### src/rtl/matrix_rd_stream.sv
// Streaming reader for the matrix datapath. A command names a start word and a
// word count. Words are fetched through a combinational read port and passed
// out through a small valid/ready FIFO. The issue rate follows the room left
// in the FIFO, so back-pressure from the sink never drops or repeats a word.
//
// state | meaning
// ------+-------------------------------------------------------------
// IDLE  | no command; start with len!=0 latches a new command
// ISSUE | fetching words, one per cycle whenever the FIFO has room
// DRAIN | every word fetched; waiting for the sink to take the last one
module matrix_rd_stream #(
  parameter int OUT_DEPTH = 4
) (
  input  logic        CLK,
  input  logic        RST_L,
  input  logic        start,
  input  logic [19:0] start_addr,
  input  logic [20:0] len,
  output logic        busy,
  output logic        done,
  output logic [15:0] ram_sel,
  output logic [15:0] a,
  input  logic [31:0] mem_dout,
  output logic        out_valid,
  input  logic        out_ready,
  output logic [31:0] out_data,
  output logic        out_last
);

  localparam int PW = $clog2(OUT_DEPTH);
  localparam logic [PW:0] FULL_C = (PW+1)'(OUT_DEPTH);

  typedef enum logic [1:0] {IDLE, ISSUE, DRAIN} state_t;

  state_t        state_q, state_d;
  logic [19:0]   addr_q;
  logic [20:0]   cnt_q;
  logic [31:0]   fifo_data [OUT_DEPTH];
  logic          fifo_last [OUT_DEPTH];
  logic [PW-1:0] wr_ptr, rd_ptr;
  logic [PW:0]   occ;
  logic          accept, issue, pop, head_last, done_q;

  // A pop in the same cycle frees a slot, so a full FIFO can still take a word.
  assign pop       = out_valid & out_ready;
  assign out_valid = (occ != '0);
  assign issue     = (state_q == ISSUE) && ((occ != FULL_C) || pop);
  assign accept    = (state_q == IDLE) && start && (len != '0);
  assign head_last = fifo_last[rd_ptr];

  // The read port is driven only in issue cycles and held at zero otherwise.
  assign ram_sel  = issue ? (16'h0001 << addr_q[19:16]) : 16'h0000;
  assign a        = issue ? addr_q[15:0] : 16'h0000;
  // The head is gated so stale FIFO contents never show after reset.
  assign out_data = out_valid ? fifo_data[rd_ptr] : 32'h0;
  assign out_last = out_valid & head_last;
  assign busy     = (state_q != IDLE);
  assign done     = done_q;

  // State register.
  always_ff @(posedge CLK or negedge RST_L) begin
    if (!RST_L) state_q <= IDLE;
    else        state_q <= state_d;
  end

  // Next-state logic.
  always_comb begin
    state_d = state_q;
    case (state_q)
      IDLE:    if (accept) state_d = ISSUE;
      ISSUE:   if (issue && (cnt_q == 21'd1)) state_d = DRAIN;
      DRAIN:   if (pop && head_last) state_d = IDLE;
      default: state_d = IDLE;
    endcase
  end

  // Command address and remaining count; the address wraps at the top of the matrix.
  always_ff @(posedge CLK or negedge RST_L) begin
    if (!RST_L) begin
      addr_q <= '0;
      cnt_q  <= '0;
    end else if (accept) begin
      addr_q <= start_addr;
      cnt_q  <= len;
    end else if (issue) begin
      addr_q <= addr_q + 20'd1;
      cnt_q  <= cnt_q - 21'd1;
    end
  end

  // Done pulses for a zero-length command, and after the last word has been taken.
  always_ff @(posedge CLK or negedge RST_L) begin
    if (!RST_L) done_q <= 1'b0;
    else        done_q <= ((state_q == IDLE) && start && (len == '0)) ||
                          ((state_q == DRAIN) && pop && head_last);
  end

  // FIFO pointers and occupancy.
  always_ff @(posedge CLK or negedge RST_L) begin
    if (!RST_L) begin
      wr_ptr <= '0;
      rd_ptr <= '0;
      occ    <= '0;
    end else begin
      if (issue) wr_ptr <= wr_ptr + 1'b1;
      if (pop)   rd_ptr <= rd_ptr + 1'b1;
      case ({issue, pop})
        2'b10:   occ <= occ + 1'b1;
        2'b01:   occ <= occ - 1'b1;
        default: occ <= occ;
      endcase
    end
  end

  // FIFO storage; the read data is captured in the same cycle it is addressed.
  always_ff @(posedge CLK) begin
    if (issue) begin
      fifo_data[wr_ptr] <= mem_dout;
      fifo_last[wr_ptr] <= (cnt_q == 21'd1);
    end
  end

endmodule

### config.mk
export PLATFORM = asap7
export DESIGN_NAME = matrix_rd_stream
export DESIGN_NICKNAME = d
export VERILOG_FILES = /design/src/rtl/matrix_rd_stream.sv
export SDC_FILE = /design/constraint.sdc
export NUM_CORES = 1
export LEC_CHECK = 0
export BUFFER_PORTS_ARGS = -buffer_cell BUFx2_ASAP7_75t_R
export CORE_MARGIN = 1
export CORE_UTILIZATION = 55
export CORNER = TC
export DETAILED_ROUTE_END_ITERATION = 6
export MAX_ROUTING_LAYER = M5
export PLACE_DENSITY = 0.78
export SLEW_MARGIN = 20
export SYNTH_ARGS = -nofsm -noshare
export SYNTH_HDL_FRONTEND = slang
export SYNTH_SLANG_ARGS = --single-unit
### constraint.sdc
# times in ps, capacitances in fF
create_clock -name CLK -period 760 [get_ports CLK]
set_clock_uncertainty 5 [all_clocks]
set_input_delay 152 -clock CLK [delete_from_list [all_inputs] [get_ports CLK]]
set_output_delay 152 -clock CLK [all_outputs]
set_load 0.5 [all_outputs]
Word level (Yosys, flattened, before mapping)
Memory sizes are Yosys's and may differ from the RTL's.
Cells that the tools add are included.
{"block": "classes", "n_eq_ne": 9, "reduce_logical": 18, "bitwise_logic": 2, "shift": 1, "muxes": 14, "n_addsub": 6}
{"cell": "2-to-1 mux 21 bit", "count": 2}
{"cell": "2-to-1 mux 20 bit", "count": 2}
{"cell": "2-to-1 mux 16 bit", "count": 2}
{"cell": "2-to-1 mux 32 bit", "count": 1}
{"cell": "== test 21 x 1 -> 1 bit (second input constant)", "count": 1}
{"cell": "logical NOT 21 bit", "count": 1}
{"cell": "nonzero test 21 bit", "count": 1}
{"cell": "subtractor 21 x 1 -> 21 bit (second input constant)", "count": 1}
{"cell": "adder 20 x 1 -> 20 bit (second input constant)", "count": 1}
{"cell": "<< shifter 1 x 4 -> 16 bit (first input constant)", "count": 1}
{"cell": "logical AND 1 bit", "count": 8}
{"cell": "2-to-1 mux 2 bit", "count": 3}
{"cell": "one-hot mux 2 bit (3 select lines)", "count": 1}
{"cell": "one-hot mux 3 bit (2 select lines)", "count": 1}
{"cell": "nonzero test 2 bit", "count": 3}
{"cell": "adder 2 x 1 -> 2 bit (second input constant)", "count": 2}
{"cell": "== test 2 x 1 -> 1 bit (second input constant)", "count": 2}
{"cell": "== test 2 bit (second input constant)", "count": 2}
{"cell": "!= test 2 bit (second input constant)", "count": 2}
{"cell": "adder 3 x 1 -> 3 bit (second input constant)", "count": 1}
{"cell": "!= test 3 bit (second input constant)", "count": 1}
{"cell": "AND reduction 3 bit", "count": 1}
{"cell": "nonzero test 3 bit", "count": 1}
{"cell": "subtractor 3 x 1 -> 3 bit (second input constant)", "count": 1}
{"cell": "5 further kinds", "count": 8}
{"block": "word_totals", "ff_bits": 51, "ram_bits": 132, "word_cells": 59, "n_memories": 2, "output_inout_bits": 68}
{"name": "fifo_data", "words": 4, "width": 32, "rd": 1, "rd_ports_with_merged_regs": 0, "wr": 1, "line": "38", "text": "logic [31:0] fifo_data [OUT_DEPTH];"}
{"name": "fifo_last", "words": 4, "width": 1, "rd": 1, "rd_ports_with_merged_regs": 0, "wr": 1, "line": "39", "text": "logic fifo_last [OUT_DEPTH];"}

Depth between registers and ports, before layout
Gate-level depths: netlist of run 1.
{"block": "logic_depth", "word_depth": 7, "depth_mapped": 9}

Worst setup path after synthesis of run 1
No wires, ideal clock.
{"block": "synth_path", "path_type": "input -> output", "from": "in out_ready", "to": "out ram_sel[0]", "required_time_ps": 603.0, "arrival_ps": 320.0, "setup_slack_ps": 283.0, "path_buffers": 3, "path_stages": 6, "cell_sequence": "OR2x2 -> OA211x2 -> BUFx3 -> BUFx3 -> BUFx2 -> AND5x1"}
{"block": "synth_between", "elab_chain_cells": 4}
{"item": "start: declaration", "line": "25", "text": "input logic out_ready,"}
{"item": "AND 1 bit", "line": "45", "text": "assign pop = out_valid & out_ready;"}
{"item": "logical OR 1 bit", "line": "47", "text": "assign issue = (state_q == ISSUE) && ((occ != FULL_C) || pop);"}
{"item": "logical AND 1 bit", "line": "47"}
{"item": "2-to-1 mux 16 bit", "line": "52", "text": "assign ram_sel = issue ? (16'h0001 << addr_q[19:16]) : 16'h0000;"}
{"item": "end: declaration", "line": "21", "text": "output logic [15:0] ram_sel,"}
Every way passes these cells.

Worst setup path after layout of run 1
{"block": "layout_path", "from": "reg rd_ptr[1]", "to": "out out_data[3]"}
{"block": "layout_between", "elab_chain_cells": 2}
{"item": "start: declaration", "line": "40", "text": "logic [PW-1:0] wr_ptr, rd_ptr;"}
{"item": "start signal: assignment", "line": "106", "text": "if (pop) rd_ptr <= rd_ptr + 1'b1;"}
{"item": "memory (4 x 32 bit)"}
{"item": "2-to-1 mux 32 bit", "line": "55", "text": "assign out_data = out_valid ? fifo_data[rd_ptr] : 32'h0;"}
{"item": "end: declaration", "line": "26", "text": "output logic [31:0] out_data,"}
Every way passes these cells.

==> qor.csv, run 1 <==
stage,metric,value,unit
status,status,finished clean,
layout,nets,1299,
clock_network,clk_pin_slew_worst_paths,18,ps
logic_synthesis,synth-async-reset-ratio,27.87,%
pwr,ir_drop,3960,µV
layout,multiInputGateArea,68.53,µm²
sta,final_hold_viol_count,0,
grt,grt_usage,12.87,%
detailed_routing,wire_per_inst,1.944,µm
layout,fillCellCount,1308,
detailed_routing,first_iter_violations,198,
setup_path,cpPeakStageDelay,141,ps
sta,rsz0062_at_grt,false,
clock_network,tritoncts,built,
sta,tns,0,ps
sta,worst_slew_margin_rel,29.86,%
setup_path,slowest_stage,DFFASRHQNx1,
setup_path,path_buf_inv,2,
logic_synthesis,synthTopCellsByCount,"180 x AO21x1, 159 x NOR2x1, 132 x DFFHQNx1, 101 x INVx1, 75 x NAND2x1",
placed_design,io_buffers,144,
logic_synthesis,synth_area_leader_cell,DFFHQNx1,
logic_synthesis,yosysMostFrequentCell,AO21x1,
clock_network,post-cts-setup-buffer-count,0,
logic_synthesis,netlist_top_cells_area,"DFFHQNx1 28%, DFFASRHQNx1 14%, AO21x1 11%",
logic_synthesis,synth_top_area_share,27.98,%
job,cap_violations,0,
grt,grt_overflow,0,
setup_path,cp-start-kind,flop,
setup_path,ff2ff_setup_slack,301,ps
pwr,seqPwrFrac,36.0,%
setup_path,path_max_fanout,84,
pwr,p_leak,121.1,nW
sta,min_period,609.2,ps
floorplan,row_count,58,
detailed_routing,drtPass1Iterations,4,
logic_synthesis,ys_seq_elements,183,
logic_synthesis,ys.flop_type,DFFHQNx1,
sta,worstMarginPinSlew,224.5,ps
setup_path,crit_path_end_kind,primary output,
layout,drive_gt1_share,29.01,%
floorplan,die_h,17.81,µm
floorplan,dieArea,317.3,µm²
pwr,p_sw,0.6802,mW
setup_path,path_class,flop to primary output,
detailed_routing,vias_per_cell,7.237,
detailed_routing,dr_total_vias,9770,
clock_network,cts_buffers,17,
pwr,p_int,1.176,mW
detailed_routing,drtAntennaViolNets,0,
placed_design,gp_congestion,0.6220,
grt,grt_max_degree,85,
sta,finalCritPeriodShare,80.16,%
pwr,p_per_area,11850,mW/mm²
placed_design,placed_area,148.3,µm²
clock_network,clock_latency,85,ps
setup_path,crit_arrival,452,ps
logic_synthesis,synthCells,1074,
clock_network,cts.sinks,183,
logic_synthesis,ys_types,35,
layout,antenna_cells,0,
grt,grt_pass1_wl,4196,µm
logic_synthesis,ys_warn_count,1,
floorplan,core,246.9,µm²
floorplan,io_pins,145,
layout,area_growth,13.87,%
pwr,combPwrFrac,49.4,%
sta,setup-violations-final,0,
setup_path,cp_top_family,flip-flops,
clock_network,h-tree-depth,4,
logic_synthesis,yosysSeqAreaShare,42.03,%
setup_path,crit_chain,"BUFx10, NAND2x1, OA211x2, OA21x2, BUFx2",
grt,first_global_vias,8891,
clock_network,cts.path.max_buffers,2,
sta,slew_violations,0,
logic_synthesis,syn_area,137.6,µm²
pwr,p_sw_share,36.64,%
sta,max_freq,1642,MHz
setup_path,crit_required,603,ps
detailed_routing,drc,0,
floorplan,initial_core_util,55.71,%
detailed_routing,wl,2625,µm
logic_synthesis,avgSynthCellArea,0.1281,µm²
clock_network,hold_buffers,0,
layout,register_area,57.82,µm²
floorplan,die_w,17.81,µm
placed_design,dpl.hpwl,1680,µm
clock_network,ctsRootBufferMaster,BUFx4,
clock_network,cts_resized,0,
layout,design_area,156.6,µm²
min_path,holdCritPathClass,flop to flop,
pwr,pwr-share-clk,14.6,%
sequential cells by signal, indices dropped and copies added, names as in the netlist:
name and count:
fifo_data 128, cnt_q 21, addr_q 20, fifo_last 4
occ 3, rd_ptr 2, state_q 2, wr_ptr 2
done 1
path summary, 6_finish.rpt:
path                              start               to  depth (start not counted)
max in group asynchronous         RST_L         cnt_q[9]                          3
hold / removal             fifo_last[2]     fifo_last[2]                          1
min in group asynchronous         RST_L        addr_q[5]                          1
hold reg to reg            fifo_last[2]     fifo_last[2]                          1
setup / recovery              rd_ptr[1]      out_data[3]                          5
setup reg to reg                 occ[0]  fifo_data[2][2]                          7
per-layer routing:
metal	vias to the layer above	wire length (µm)	global-route usage, %
M5	0	97	2.906
M3	562	1225	18.93
M7	-	0	-
M2	5209	1049	23.89
M4	99	252	2.786
M1	3900	-	-
M6	0	0	-
power by group through the flow:
stage	Clock, mW	Combinational (mW)	Sequential [mW]
6_report	0.270	0.918	0.668
5_1_grt	0.280	0.967	0.678
4_1_cts	0.272	0.918	0.669
3_5_place_dp	0	0.913	0.678
3_3_place_gp	0	0.903	0.677
2_1_floorplan	0	0.809	0.650
cell usage in the layout, fill, tap and decap left out, drive strengths merged, types with 6 or more instances in the layout:
| master | synthesis | routed |
|---|---|---|
| INV | 101 | 104 |
| AND5 | 7 | 7 |
| AOI21 | 10 | 10 |
| NAND2 | 75 | 75 |
| TIEHI | 1 | 51 |
| NOR2 | 159 | 159 |
| DFFASRHQN | 51 | 51 |
| OA211 | 71 | 71 |
| DFFHQN | 132 | 132 |
| AND4 | 18 | 18 |
| OR2 | 6 | 6 |
| AO221 | 7 | 7 |
| BUF | 83 | 183 |
| AO21 | 181 | 181 |
| AO32 | 13 | 13 |
| XNOR2 | 10 | 10 |
| OR5 | 6 | 6 |
| AND3 | 18 | 18 |
| OA21 | 45 | 45 |
| OR4 | 13 | 13 |
| OR3 | 16 | 16 |
| CKINVDC | 0 | 7 |
| AND2 | 25 | 25 |
| OAI21 | 12 | 12 |
cell type report:
class                      count  share of cell area [%]
multi-input combinational    706                   43.75
sequential                   183                   36.91
timing repair buffer         162                   8.116
clock buffer                  21                   3.118
inverter                     101                   2.820
tap                          116                   2.159
clock inverter                10                   1.703
tie                           51                   1.424
cells by family (layout without fill, tap and decap cells):
kind of cell,Yosys count,count (layout),share of synthesized area [%]
compound gates,348,348,25.64
other cells,1,51,0.03180
simple gates,344,344,22.53
buf+inv,184,294,8.119
flops,183,183,42.03
xor+xnor,14,14,1.643
metrics by stage:
step	total power, mW	utilization [%]	cells	hold slack (ps)	setup slack, ps
finish	1.857	63.44	1350	46.80	150.8
global route	1.926	63.44	1350	49.17	149.2
CTS	1.858	63.13	1346	47.08	148.1
detailed placement	1.591	60.07	1315	47.18	235.0
global placement	1.580	59.96	1313	46.52	235.6
floorplan	1.459	-	1124	45.39	283.0
(Power assumes the default switching activity.)
==> run 2, diff against run 1 <==
clock period = 610 ps   (was 760 ps; I/O delays follow)
==> qor.csv, run 2 (synthesized netlist as in run 1, its figures left out) <==
stage,metric,value,unit
clock_network,h-tree-depth,4,
layout,fillCellCount,1292,
sta,worstMarginPinSlew,258.5,ps
floorplan,die_w,17.81,µm
layout,stdcell_count,1347,
pwr,p_leak,119.5,nW
floorplan,row_count,58,
setup_path,crit_arrival,388,ps
clock_network,tritoncts,built,
pwr,p_per_area,14680,mW/mm²
grt,grt_overflow,0,
sta,slew_violations,0,
setup_path,cp-start-kind,flop,
detailed_routing,first_iter_violations,244,
grt,grt_usage,12.83,%
floorplan,core,246.9,µm²
setup_path,path_class,flop to primary output,
placed_design,dpl.hpwl,1695,µm
sta,rsz0062_at_grt,false,
clock_network,clock_latency,86,ps
floorplan,die_h,17.81,µm
detailed_routing,dr_total_vias,9748,
floorplan,initial_core_util,55.71,%
detailed_routing,wire_per_inst,1.939,µm
setup_path,crit_required,483,ps
layout,layout_commonest_cell,AO21x1,
min_path,holdCritPathClass,input port to asynchronous set/reset pin,
floorplan,dieArea,317.3,µm²
grt,grt_max_degree,134,
grt,grt_pass1_wl,4213,µm
clock_network,cts_buffers,17,
sta,min_period,514.7,ps
job,cap_violations,0,
layout,largestRegisters,"fifo_data x128, cnt_q x21, addr_q x20",
placed_design,placed_area,148.2,µm²
layout,nets,1295,
layout,design_area,155.5,µm²
grt,first_global_vias,8978,
detailed_routing,drtPass1Iterations,4,
status,status,finished clean,
placed_design,io_buffers,144,
sta,setup-violations-final,0,
layout,largest_register_ffs,128,
placed_design,place_inst,1313,
clock_network,cts.sinks,183,
layout,area_growth,13.04,%
sta,worst_slew_margin_rel,19.23,%
clock_network,post-cts-setup-buffer-count,0,
detailed_routing,drtAntennaViolNets,0,
setup_path,path_max_fanout,25,
layout,drive_gt1_share,28.84,%
layout,layout_common_cells,"180 x AO21x1, 159 x NOR2x1, 144 x BUFx2",
setup_path,ff2ff_setup_slack,198,ps
clock_network,clk_pin_slew_worst_paths,21,ps
placed_design,gp_congestion,0.6345,
sta,layout_setup_ws,95.28,ps
layout,largest-register,fifo_data,
clock_network,ctsRootBufferMaster,BUFx4,
sta,tns,0,ps
layout,antenna_cells,0,
detailed_routing,drc,0,
sta,final_hold_viol_count,0,
floorplan,io_pins,145,
pwr,ir_drop,5547,µV
detailed_routing,vias_per_cell,7.237,
clock_network,cts.path.max_buffers,2,
detailed_routing,wl,2612,µm
placed_design,post-place-ws,134.3,ps
setup_path,crit_path_end_kind,primary output,
clock_network,hold_buffers,0,
clock_network,cts_resized,0,
sta,finalCritPeriodShare,84.38,%
sta,max_freq,1943,MHz
run 2: power by group:
part           switching, mW  leakage (nW)  total [mW]  internal, mW
sequential             0.164          38.8       0.825         0.661
combinational          0.531          72.5        1.15         0.618
clock                  0.159          8.09       0.308         0.149
total                  0.853           119        2.28          1.43
run 2: layer usage:
layer	up-vias	part of all wire, %	track usage, %	routed length (µm)
M7	-	0	-	0
M6	0	0	-	0
M5	0	3.3	2.703	87
M4	99	9.3	3.030	242
M3	526	48	19.45	1253
M2	5231	39	23.12	1028
M1	3892	-	-	-
run 2: final timing paths:
path                              start  cells past startpoint                to
max                              occ[0]                      5              a[7]
min                               RST_L                      1            occ[1]
max reg2reg                      occ[0]                      6  fifo_data[2][27]
min reg2reg                fifo_last[2]                      1      fifo_last[2]
max in group asynchronous         RST_L                      3          cnt_q[9]
min in group CLK           fifo_last[2]                      1      fifo_last[2]
run 2: final cells by class:
class	count	area (µm²)	share of cell area, %
Timing Repair Buffer	158	12.42	7.989
Clock buffer	18	3.805	2.447
Sequential cell	183	57.82	37.19
Tap cell	116	3.383	2.175
Tie cell	51	2.231	1.435
Inverter	101	4.418	2.841
Multi-Input combinational cell	706	68.53	44.07
Clock inverter	14	2.887	1.857
run 2: stage by stage:
stage                     power [mW]  hold WS [ps]  util [%]
after floorplan                1.817         45.39         -
after global placement         1.970         46.76     60.03
after detailed placement       1.981         47.62     60.03
after CTS                      2.284         47.63     62.74
after global routing           2.367         21.58     62.97
final                          2.282         25.38     62.97
run 2: critical path, stage by stage (launching register included):
cell,delay [ps]
DFFASRHQNx1,84
NAND2x1,35
OA211x2,72
BUFx3,56
AND2x2,31
BUFx2,18
